## src/rtl/delay_tap_monitor.sv

```systemverilog
// rtl/delay_tap_monitor.sv - delay-chain launch/capture controller with averaged tap-count output

module tap_popcount #(
  parameter int W  = 101,
  parameter int CW = 7
) (
  input  logic [W-1:0]  bits,
  output logic [CW-1:0] count
);
  always_comb begin
    count = '0;
    for (int i = 0; i < W; i++) begin
      count = count + CW'(bits[i]);
    end
  end
endmodule

module tap_bubble_detect #(
  parameter int W = 101
) (
  input  logic [W-1:0] bits,
  output logic         bubble
);
  // A set bit directly above a clear bit breaks the thermometer code.
  assign bubble = |(bits[W-1:1] & ~bits[W-2:0]);
endmodule

module delay_tap_monitor #(
  parameter int TAPS     = 101,
  parameter int CNT_W    = 7,
  parameter int AVG_LOG2 = 4,
  parameter int SETTLE   = 8
) (
  input  logic                      clk,
  input  logic                      rst_n,
  input  logic                      start,
  output logic                      launch,
  input  logic [TAPS-1:0]           taps,
  output logic                      busy,
  output logic                      out_valid,
  input  logic                      out_ready,
  output logic [CNT_W+AVG_LOG2-1:0] sum,
  output logic [CNT_W-1:0]          avg,
  output logic                      bubble_err
);
  localparam int AW  = CNT_W + AVG_LOG2;
  localparam int SCW = (SETTLE > 1) ? $clog2(SETTLE) : 1;
  localparam int NS  = 1 << AVG_LOG2;
  localparam logic [SCW-1:0]      SETTLE_LOAD = SCW'(SETTLE - 1);
  localparam logic [AVG_LOG2:0]   LAST_SAMPLE = (AVG_LOG2 + 1)'(NS - 1);

  typedef enum logic [2:0] {
    IDLE = 3'd0,
    ARM  = 3'd1,
    FIRE = 3'd2,
    CAP  = 3'd3,
    ACC  = 3'd4,
    DONE = 3'd5
  } state_t;

  state_t state, next_state;

  logic [SCW-1:0]    settle_cnt;
  logic [AVG_LOG2:0] sample_cnt;
  logic [AW-1:0]     acc;
  logic              bub_acc;
  logic [TAPS-1:0]   tap_q, tap_q2;
  logic [CNT_W-1:0]  pop;
  logic              snap_bubble;

  tap_popcount #(.W(TAPS), .CW(CNT_W)) u_popcount (
    .bits  (tap_q2),
    .count (pop)
  );

  tap_bubble_detect #(.W(TAPS)) u_bubble (
    .bits   (tap_q2),
    .bubble (snap_bubble)
  );

  always_ff @(posedge clk or negedge rst_n) begin
    if (!rst_n) begin
      state <= IDLE;
    end else begin
      state <= next_state;
    end
  end

  always_comb begin
    next_state = state;
    case (state)
      IDLE: if (start) next_state = ARM;
      ARM:  if (settle_cnt == '0) next_state = FIRE;
      FIRE: next_state = CAP;
      CAP:  next_state = ACC;
      ACC:  next_state = (sample_cnt == LAST_SAMPLE) ? DONE : ARM;
      DONE: if (out_valid && out_ready) next_state = IDLE;
      default: next_state = IDLE;
    endcase
  end

  // launch is registered so the tap capture lands exactly one period after it rises.
  always_ff @(posedge clk or negedge rst_n) begin
    if (!rst_n) begin
      launch     <= 1'b0;
      busy       <= 1'b0;
      out_valid  <= 1'b0;
      sum        <= '0;
      avg        <= '0;
      bubble_err <= 1'b0;
      settle_cnt <= '0;
      sample_cnt <= '0;
      acc        <= '0;
      bub_acc    <= 1'b0;
      tap_q      <= '0;
      tap_q2     <= '0;
    end else begin
      launch <= (next_state == FIRE);
      case (state)
        IDLE: begin
          if (start) begin
            acc        <= '0;
            sample_cnt <= '0;
            bub_acc    <= 1'b0;
            settle_cnt <= SETTLE_LOAD;
            busy       <= 1'b1;
          end
        end
        ARM: begin
          if (settle_cnt != '0) settle_cnt <= settle_cnt - 1'b1;
        end
        FIRE: tap_q  <= taps;
        CAP:  tap_q2 <= tap_q;
        ACC: begin
          acc        <= acc + AW'(pop);
          bub_acc    <= bub_acc | snap_bubble;
          sample_cnt <= (sample_cnt == LAST_SAMPLE) ? '0 : sample_cnt + 1'b1;
          settle_cnt <= SETTLE_LOAD;
        end
        DONE: begin
          // Results latch once on arrival and then hold through the handshake.
          if (!out_valid) begin
            sum        <= acc;
            avg        <= acc[AW-1:AVG_LOG2];
            bubble_err <= bub_acc;
            out_valid  <= 1'b1;
            busy       <= 1'b0;
          end else if (out_ready) begin
            out_valid <= 1'b0;
          end
        end
        default: ;
      endcase
    end
  end
endmodule

```

## config.mk

```make
export PLATFORM = ihp-sg13g2
export DESIGN_NAME = delay_tap_monitor
export DESIGN_NICKNAME = d
export VERILOG_FILES = /design/src/rtl/delay_tap_monitor.sv
export SDC_FILE = /design/constraint.sdc
export NUM_CORES = 1
export LEC_CHECK = 0
export CORE_UTILIZATION = 55
export DETAILED_ROUTE_END_ITERATION = 10
export DONT_BUFFER_PORTS = 1
export PLACE_DENSITY = 0.73
export SLEW_MARGIN = 10
export SYNTH_ARGS = -nofsm -noshare
export SYNTH_HDL_FRONTEND = slang
export SYNTH_SLANG_ARGS = --single-unit
export TNS_END_PERCENT = 30
```

## constraint.sdc

```tcl
create_clock -name clk -period 11.5 [get_ports clk]
set_input_delay 2.3 -clock clk [delete_from_list [all_inputs] [get_ports clk]]
set_output_delay 2.3 -clock clk [all_outputs]
set_load 0.1 [all_outputs]
```

==> impl_metrics.ini, run 1 <==
[timing]
timing.fmax_ghz = 0.200
worst_slack_ps = 6490
rsz0062_at_grt = no
post-route-period-util_pct = 43.6
setup_tns_ps = 0
maxSlewViolCount = 0
worst_slew_pin_slew_ps = 839
final.min_clock_period_ps = 5010
slew_headroom_pct = 66.5
fin_skew_ps = 10.4
setup_viol = 0
drv_fanout = 0
hold_viol = 0

[clock_tree]
clk_pin_slew_ps = 30
cts.sinks = 240
cts_repair_resize_count = 0
cts_tree = built
cts_htree_levels = 3
numCtsBuffers = 39
postCtsSetupRepairBufs = 0
clkLatencyLatePin_ps = 300
cts-hold-fix-buffers = 0
root_buffer = buf_8
clockBufferDepth = 3

[layout]
drive_gt1_share_pct = 3.27
final_cell_area_um2 = 27700
nFillCells = 2466
area_delta_synth_final_pct = 1.75
final-instance-count-excl-fill = 1531
layout.nets = 1636
antenna_cells = 0

[grt]
grt_pass1_vias = 10700
antenna_found_initial = 0
grt_pass1_wl_mm = 71.9
grt.total_usage_pct = 9.16
grt_max_degree = 241
gr-total-overflow = 0

[die]
fp.coreArea_um2 = 48700
tapCellCount = 0
fp-row-count = 58
dieArea_um2 = 66300
die_h_um = 258
ios = 127
die_x_um = 258
initial_core_util_pct = 55.9

[placed_design]
dpl_worst_slack_ps = 6620
dpl_cell_area_um2 = 26000
gp_congestion = 0.511
port_buffers = 0
place_inst = 1490
dp_hpwl_mm = 35.7

[route]
wirelength_mm = 46.4
via_per_inst = 6.89
first_iter_violations = 617
drc_errors = 0
drt-pass1-iter-count = 5
drtAntennaViolNets = 0
num_vias = 10600
routedWlPerCell_um = 30.3

[critical_path]
start_kind = flop
end_kind = flop
required_ps = 11680
worstSetupPathType = flop to flop
path_max_fanout = 8
arrival_ps = 5190

[synthesis]
syn_area_um2 = 27200
synthDistinctLibCells = 34
synth_seq_cells = 240
ys_top_cells_by_area = dfrbpq_1, mux2_1, xnor2_1, buf_1, o21ai_1
avgSynthCellArea_um2 = 16.9
synth_top_area_cell = dfrbpq_1
synth_warnings = 1
ys_seq_area_share_pct = 43.2
synth_top_area_share_pct = 43.2
postSynthNetCount = 1717
syn_inst = 1612
ys.flop_type = dfrbpq_1

[job]
maxCapViolations = 0

[worst_hold_path]
hold_class = flop to flop

[run_status]
status = finished clean
critical path: stages, from the launching register on:
cell      delay, ps
dfrbpq_1        310
xnor2_1         150
xnor2_1         260
xnor2_1         290
xnor2_1         210
xnor2_1         140
xnor2_1         170
xnor2_1         210
xnor2_1         240
xor2_1          320
mux2_1          230
nor4_2          150
xnor2_1         160
a221oi_1        460
nor2_1          220
and4_1          150
o21ai_1         100
and3_1          170
a22oi_1          90
o21ai_1         300
o21ai_1         100
nand3b_1        120
nand4_1         150
mux2_1          150
synthesized netlist by cell type, drive strengths merged (20+ instances only):
cell,count
dfrbpq,240
mux2,223
buf,192
xnor2,163
a21oi,101
o21ai,100
nand2,97
nor2,95
inv,61
xor2,49
nand2b,38
nor3,33
and2,28
a21o,26
a22oi,25
nand3,24
or2,22
a221oi,21
nand4,20
nor4,20
per-stage QoR:
| stage | util (%) | hold WS, ps |
|---|---|---|
| floorplan | - | 256 |
| global placement | 53.5 | 273 |
| detailed placement | 53.5 | 277 |
| CTS | 56.9 | 286 |
| global route | 56.9 | 303 |
| finish | 56.9 | 282 |
registers in the layout, indices dropped and copies added, names as in the netlist:
signal,flops
tap_q2,101
tap_q,101
acc,11
sum,11
sample_cnt,5
settle_cnt,3
state,3
bub_acc,1
bubble_err,1
busy,1
launch,1
out_valid,1
final cells by class:
cell class              instances  area (µm²)  area share, %
clock buffers                  41        1660           6.00
inverters                      61         332           1.20
multi-input cells            1119       13500           48.5
flip-flops and latches        240       11800           42.4
repair buffers                 70         508           1.83
metal layers:
metal	wire length, µm	vias to the layer above	GRT usage (%)
Metal1	-	5436	-
Metal5	34	-	0
Metal2	23000	4803	21.3
Metal4	1780	6	0.313
Metal3	21600	306	15.5
final timing paths:
path	start	to	slack [ps]	cells past startpoint
max in group asynchronous	rst_n	tap_q2[66]	9160	0
hold / removal	sample_cnt[4]	sample_cnt[4]	280	1
setup reg to reg	tap_q2[28]	acc[10]	6490	23
hold reg to reg	sample_cnt[4]	sample_cnt[4]	280	1
setup / recovery	tap_q2[28]	acc[10]	6490	23
min in group asynchronous	rst_n	tap_q[0]	2150	0
logic make-up after synthesis:
logic type / count (synthesis) / share of synthesized area, %
and+or+nand+nor: 411 / 13.1
AOI/OAI and AO/OA: 273 / 10.1
buffers and inverters: 253 / 7.45
DFF: 240 / 43.2
muxes: 223 / 14.9
xor gates and xnor gates: 212 / 11.3
placed cells by master (no fill, tap or decap), types with 24 or more instances in the layout:
master and n:
and2_1 28, a21oi_1 96, mux2_1 223, inv_1 61, nor2_1 95, a22oi_1 25
o21ai_1 100, a21o_1 26, buf_1 70, nand3_1 24, dfrbpq_1 240, nand2b_1 38
nor3_1 33, xor2_1 49, buf_16 32, xnor2_1 163, nand2_1 95
Power of run 1 is not shown: default switching activity piles up to over one toggle a cycle in this logic, so the estimate is an artifact.
==> run 2: changes to the inputs <==
==> constraint.sdc (replaced) <==
create_clock -name clk -period 5.1 [get_ports clk]
set_input_delay 1.02 -clock clk [delete_from_list [all_inputs] [get_ports clk]]
set_output_delay 1.02 -clock clk [all_outputs]
set_load 0.1 [all_outputs]
==> impl_metrics.ini, run 2 (synthesis results as in run 1) <==
[route]
drt-pass1-iter-count = 5
drt-metal2-wl_mm = 23.4
first_iter_violations = 638
wirelength_mm = 46.8
top_layer = Metal5
drtAntennaViolNets = 0
num_vias = 10600
via_per_inst = 6.84
dr_wl_metal4_mm = 2.02
wl_metal3_mm = 21.4
routedWlPerCell_um = 30.3
drc_errors = 0

[die]
tapCellCount = 0
die_h_um = 258
initial_core_util_pct = 55.9
die_x_um = 258
fp.coreArea_um2 = 48700
dieArea_um2 = 66300
fp-row-count = 58
ios = 127

[timing]
slew_headroom_pct = 66.6
rsz0062_at_grt = no
timing.fmax_ghz = 0.212
setup_viol = 0
post-route-period-util_pct = 92.6
hold_viol = 0
fin_skew_ps = 6.27
setup_tns_ps = 0
maxSlewViolCount = 0
drv_fanout = 0
final.min_clock_period_ps = 4720
worst_slew_pin_slew_ps = 838

[worst_hold_path]
whs_path_depth = 1
hold_class = flop to flop

[critical_path]
crit_buf_inv = 2
cp.depth = 25
critical_path.top_delay_family = XOR/XNOR gates
ff2ff_path_depth = 25
end_kind = flop
r2r_slack_ps = 380
critPathMaxStageDelay_ps = 290
path_max_fanout = 8
worstSetupPathType = flop to flop
path_common_cell = xnor2_1
required_ps = 5280
cpMaxStageDelayCell = dfrbpq_1
start_kind = flop
arrival_ps = 4900

[placed_design]
port_buffers = 0
gp_congestion = 0.525
dp_hpwl_mm = 35.8

[grt]
grt_pass1_wl_mm = 71.7
grt.total_usage_pct = 9.16
grt_max_degree = 241
grt_pass1_vias = 10600
antenna_found_initial = 0
gr-total-overflow = 0

[clock_tree]
cts-hold-fix-buffers = 0
root_buffer = buf_8
clkLatencyLatePin_ps = 290
clockBufferDepth = 3
clk_pin_slew_ps = 30
cts.sinks = 240
numCtsBuffers = 39
cts_repair_resize_count = 0
postCtsSetupRepairBufs = 0
cts_htree_levels = 3
cts_tree = built

[layout]
largestRegisters = tap_q2: 101 flops, tap_q: 101 flops
mostFrequentLayoutCells = dfrbpq_1, mux2_1, xnor2_1
area_delta_synth_final_pct = 2.17
drive_gt1_share_pct = 3.43
final_common_cell = dfrbpq_1
finish.utilization_pct = 57.1
antenna_cells = 0
layout.nets = 1651

[job]
maxCapViolations = 0

[run_status]
status = finished clean
==> run 2: final timing paths <==
check,from,endpoint
setup / recovery,tap_q2[26],acc[10]
hold / removal,sample_cnt[4],sample_cnt[4]
setup reg to reg,tap_q2[26],acc[10]
hold reg to reg,sample_cnt[4],sample_cnt[4]
max in group asynchronous,rst_n,sum[7]
min in group asynchronous,rst_n,tap_q[0]
==> run 2: stage by stage <==
step / setup slack, ps / hold WS [ps] / area, µm² / instances
2_1_floorplan: 1070 / 256 / 27200 / 1612
3_3_place_gp: 460 / 273 / 26100 / 1491
3_5_place_dp: 261 / 280 / 26100 / 1491
4_1_cts: 252 / 288 / 27700 / 1532
5_1_grt: 8.57 / 311 / 27800 / 1546
6_report: 379 / 287 / 27800 / 1546
==> run 2: worst reg2reg max path, stage by stage, from the launching register on <==
cell      delay, ps
dfrbpq_1        290
xnor2_1         150
xnor2_1         270
xnor2_1         270
xnor2_1         190
xnor2_1         130
xnor2_1         160
xnor2_1         220
xnor2_1         240
xor2_1          150
buf_2           120
mux2_1          180
nor4_2          140
xnor2_1         190
a21oi_2         140
o21ai_1         210
buf_1           200
a221oi_1        120
nor3_1          130
nand2_1          90
xnor2_1         230
and3_2          180
o21ai_1         100
nand3b_1        220
nand4_1         120
mux2_1          170
==> run 2: layout make-up <==
class | instances | area, µm²
fillers | 2504 | 20900
multi-input cells | 1119 | 13500
flip-flops and latches | 240 | 11800
clock buffers | 41 | 1660
repair buffers | 85 | 622
inverters | 61 | 332
==> run 2: metal layers <==
layer | up-vias | global-route usage [%]
Metal1 | 5472 | -
Metal3 | 301 | 15.1
Metal2 | 4791 | 22.0
Metal4 | 4 | 0.248
Metal5 | - | 0
Power of run 2 is left out for the same reason.
==> run 3: changes to the inputs <==
--- a/config.mk
+++ b/config.mk
@@ -9,8 +9,10 @@
 export DETAILED_ROUTE_END_ITERATION = 10
 export DONT_BUFFER_PORTS = 1
 export PLACE_DENSITY = 0.73
+export SKIP_LAST_GASP = 1
 export SLEW_MARGIN = 10
 export SYNTH_ARGS = -nofsm -noshare
 export SYNTH_HDL_FRONTEND = slang
+export SYNTH_HIERARCHICAL = 1
 export SYNTH_SLANG_ARGS = --single-unit
 export TNS_END_PERCENT = 30
==> impl_metrics.ini, run 3 <==
[run_status]
status = finished clean

[die]
die_h_um = 257
tapCellCount = 0
dieArea_um2 = 65900
die_x_um = 257
initial_core_util_pct = 55.8
ios = 127
fp.coreArea_um2 = 48500
fp-row-count = 58

[route]
num_vias = 11300
drtAntennaViolNets = 0
dr_wl_metal4_mm = 2.11
first_iter_violations = 857
routedWlPerCell_um = 30.5
wl_metal3_mm = 22.3
via_per_inst = 7.04
drc_errors = 0
drt-pass1-iter-count = 5
drt-metal2-wl_mm = 24.7
wirelength_mm = 49.2

[clock_tree]
numCtsBuffers = 39
cts_repair_resize_count = 0
cts_tree = built
clockBufferDepth = 3
cts.sinks = 240
cts-hold-fix-buffers = 0
clkLatencyLatePin_ps = 310
cts_htree_levels = 3
clk_pin_slew_ps = 30
postCtsSetupRepairBufs = 0
root_buffer = buf_8

[worst_hold_path]
hold_class = flop to flop
whs_path_depth = 2
worstHoldStart = sample_cnt[4]
holdPathEnd = sample_cnt[4]

[timing]
worst_slew_pin_slew_ps = 850
maxSlewViolCount = 0
slew_headroom_pct = 66.1
setup_viol = 0
rsz0062_at_grt = no
fin_skew_ps = 22.3
hold_viol = 0
timing.fmax_ghz = 0.215
post-route-period-util_pct = 91.1
final.min_clock_period_ps = 4650
setup_tns_ps = 0
drv_fanout = 0
holdWs_ps = 285

[grt]
antenna_found_initial = 0
grt.total_usage_pct = 9.65
grt_pass1_wl_mm = 75.1
grt_pass1_vias = 10900
grt_max_degree = 241
gr-total-overflow = 0

[synthesis]
yosys-top-cells-count = dfrbpq_1, mux2_1, xnor2_1, nand2_1, o21ai_1
avgSynthCellArea_um2 = 17.2
syn_inst = 1577
ys_top_cells_by_area = dfrbpq_1, mux2_1, xnor2_1, o21ai_1, nand2_1
syn_area_um2 = 27100
ys.flop_type = dfrbpq_1
postSynthNetCount = 1682
synth_seq_cells = 240
synth_top_area_share_pct = 43.5
synth_warnings = 5
synthDistinctLibCells = 40
ys_seq_area_share_pct = 43.5
synth_top_area_cell = dfrbpq_1
post-synth-top-count-cell = dfrbpq_1

[layout]
seq_area_um2 = 11800
area_delta_synth_final_pct = 5.52
largestRegisters = tap_q2: 101 flops, tap_q: 101 flops
final_common_cell = dfrbpq_1
drive_gt1_share_pct = 3.91
mostFrequentLayoutCells = dfrbpq_1, mux2_1, xnor2_1
nFillCells = 2443
antenna_cells = 0
multi_input_comb_area_um2 = 14300
layout.nets = 1718

[critical_path]
r2r_end = acc[9]
required_ps = 5290
arrival_ps = 4840
worstReg2RegStart = tap_q2[31]
end_kind = flop
start_kind = flop
path_max_fanout = 8
worstSetupPathType = flop to flop
r2r_slack_ps = 450
ff2ff_path_depth = 24

[job]
maxCapViolations = 0

[placed_design]
gp_congestion = 0.517
port_buffers = 0
dp_hpwl_mm = 38.1
## run 3: changes by cell type after synthesis, moves of 9 or more
cell and change:
buf_1 -93, nand2_1 +42, o21ai_1 +34, inv_1 -24
nand4_1 +21, xor2_1 -18, a21oi_1 -15, nand2b_1 +11
nand3_1 +11, nor3_1 -11, buf_4 -10, nor4_1 -10
a21o_1 +9
## run 3: worst max-delay path: stages (launching register included)
cell and delay [ps]:
dfrbpq_1 300, xnor2_1 140, xnor2_1 260, xnor2_1 220, xnor2_1 200, xor2_1 150, xnor2_1 210, xor2_1 260
a21oi_1 250, xnor2_1 160, xnor2_1 140, xnor2_1 260, xnor2_1 160, xnor2_1 140, nor2_1 70, a22oi_1 200
a22oi_1 120, nor4_2 180, o21ai_1 130, xnor2_1 190, a22oi_1 230, a221oi_1 130, buf_2 130, o21ai_1 120
mux2_1 180
## run 3: how the worst max path moves through the flow
| stage | slack [ps] | from | end |
|---|---|---|---|
| 3_3_place_gp | 480 | tap_q2[31] | acc[10] |
| 6_report | 450 | tap_q2[31] | acc[9] |
| 4_1_cts | 300 | tap_q2[31] | acc[9] |
| 2_1_floorplan | 1180 | tap_q2[31] | acc[10] |
| 3_5_place_dp | 300 | tap_q2[31] | acc[9] |
| 5_1_grt | 9 | tap_q2[31] | acc[8] |
## run 3: per-layer routing
layer | up-vias | global-route usage [%] | part of all wire [%]
Metal4 | 5 | 0.401 | 4.3
Metal1 | 5765 | - | -
Metal5 | - | 0 | 0.043
Metal2 | 5247 | 23.3 | 50
Metal3 | 331 | 15.7 | 45
## run 3: cell type report
| cell class | instances | share of cell area [%] |
|---|---|---|
| repair buffers | 81 | 2.07 |
| multi-input cells | 1210 | 50.1 |
| flip-flops and latches | 240 | 41.2 |
| clock buffers | 41 | 5.83 |
| inverters | 41 | 0.820 |
## run 3: cells by family after synthesis
| family | after synthesis | share of synthesized area, % |
|---|---|---|
| compound gates | 302 | 11.3 |
| xor+xnor | 192 | 10.3 |
| simple gates | 490 | 16.1 |
| mux | 226 | 15.2 |
| flops | 240 | 43.5 |
| buf+inv | 127 | 3.68 |
## run 3: per-stage QoR
step,cell area [µm²],utilization (%),instances,setup slack [ps]
CTS,28500,58.8,1608,296
floorplan,27100,-,1577,1180
detailed placement,26800,55.3,1567,301
global route,28500,58.8,1613,8.96
finish,28500,58.8,1613,455
global placement,26800,55.3,1567,481
Power of run 3 is left out for the same reason.
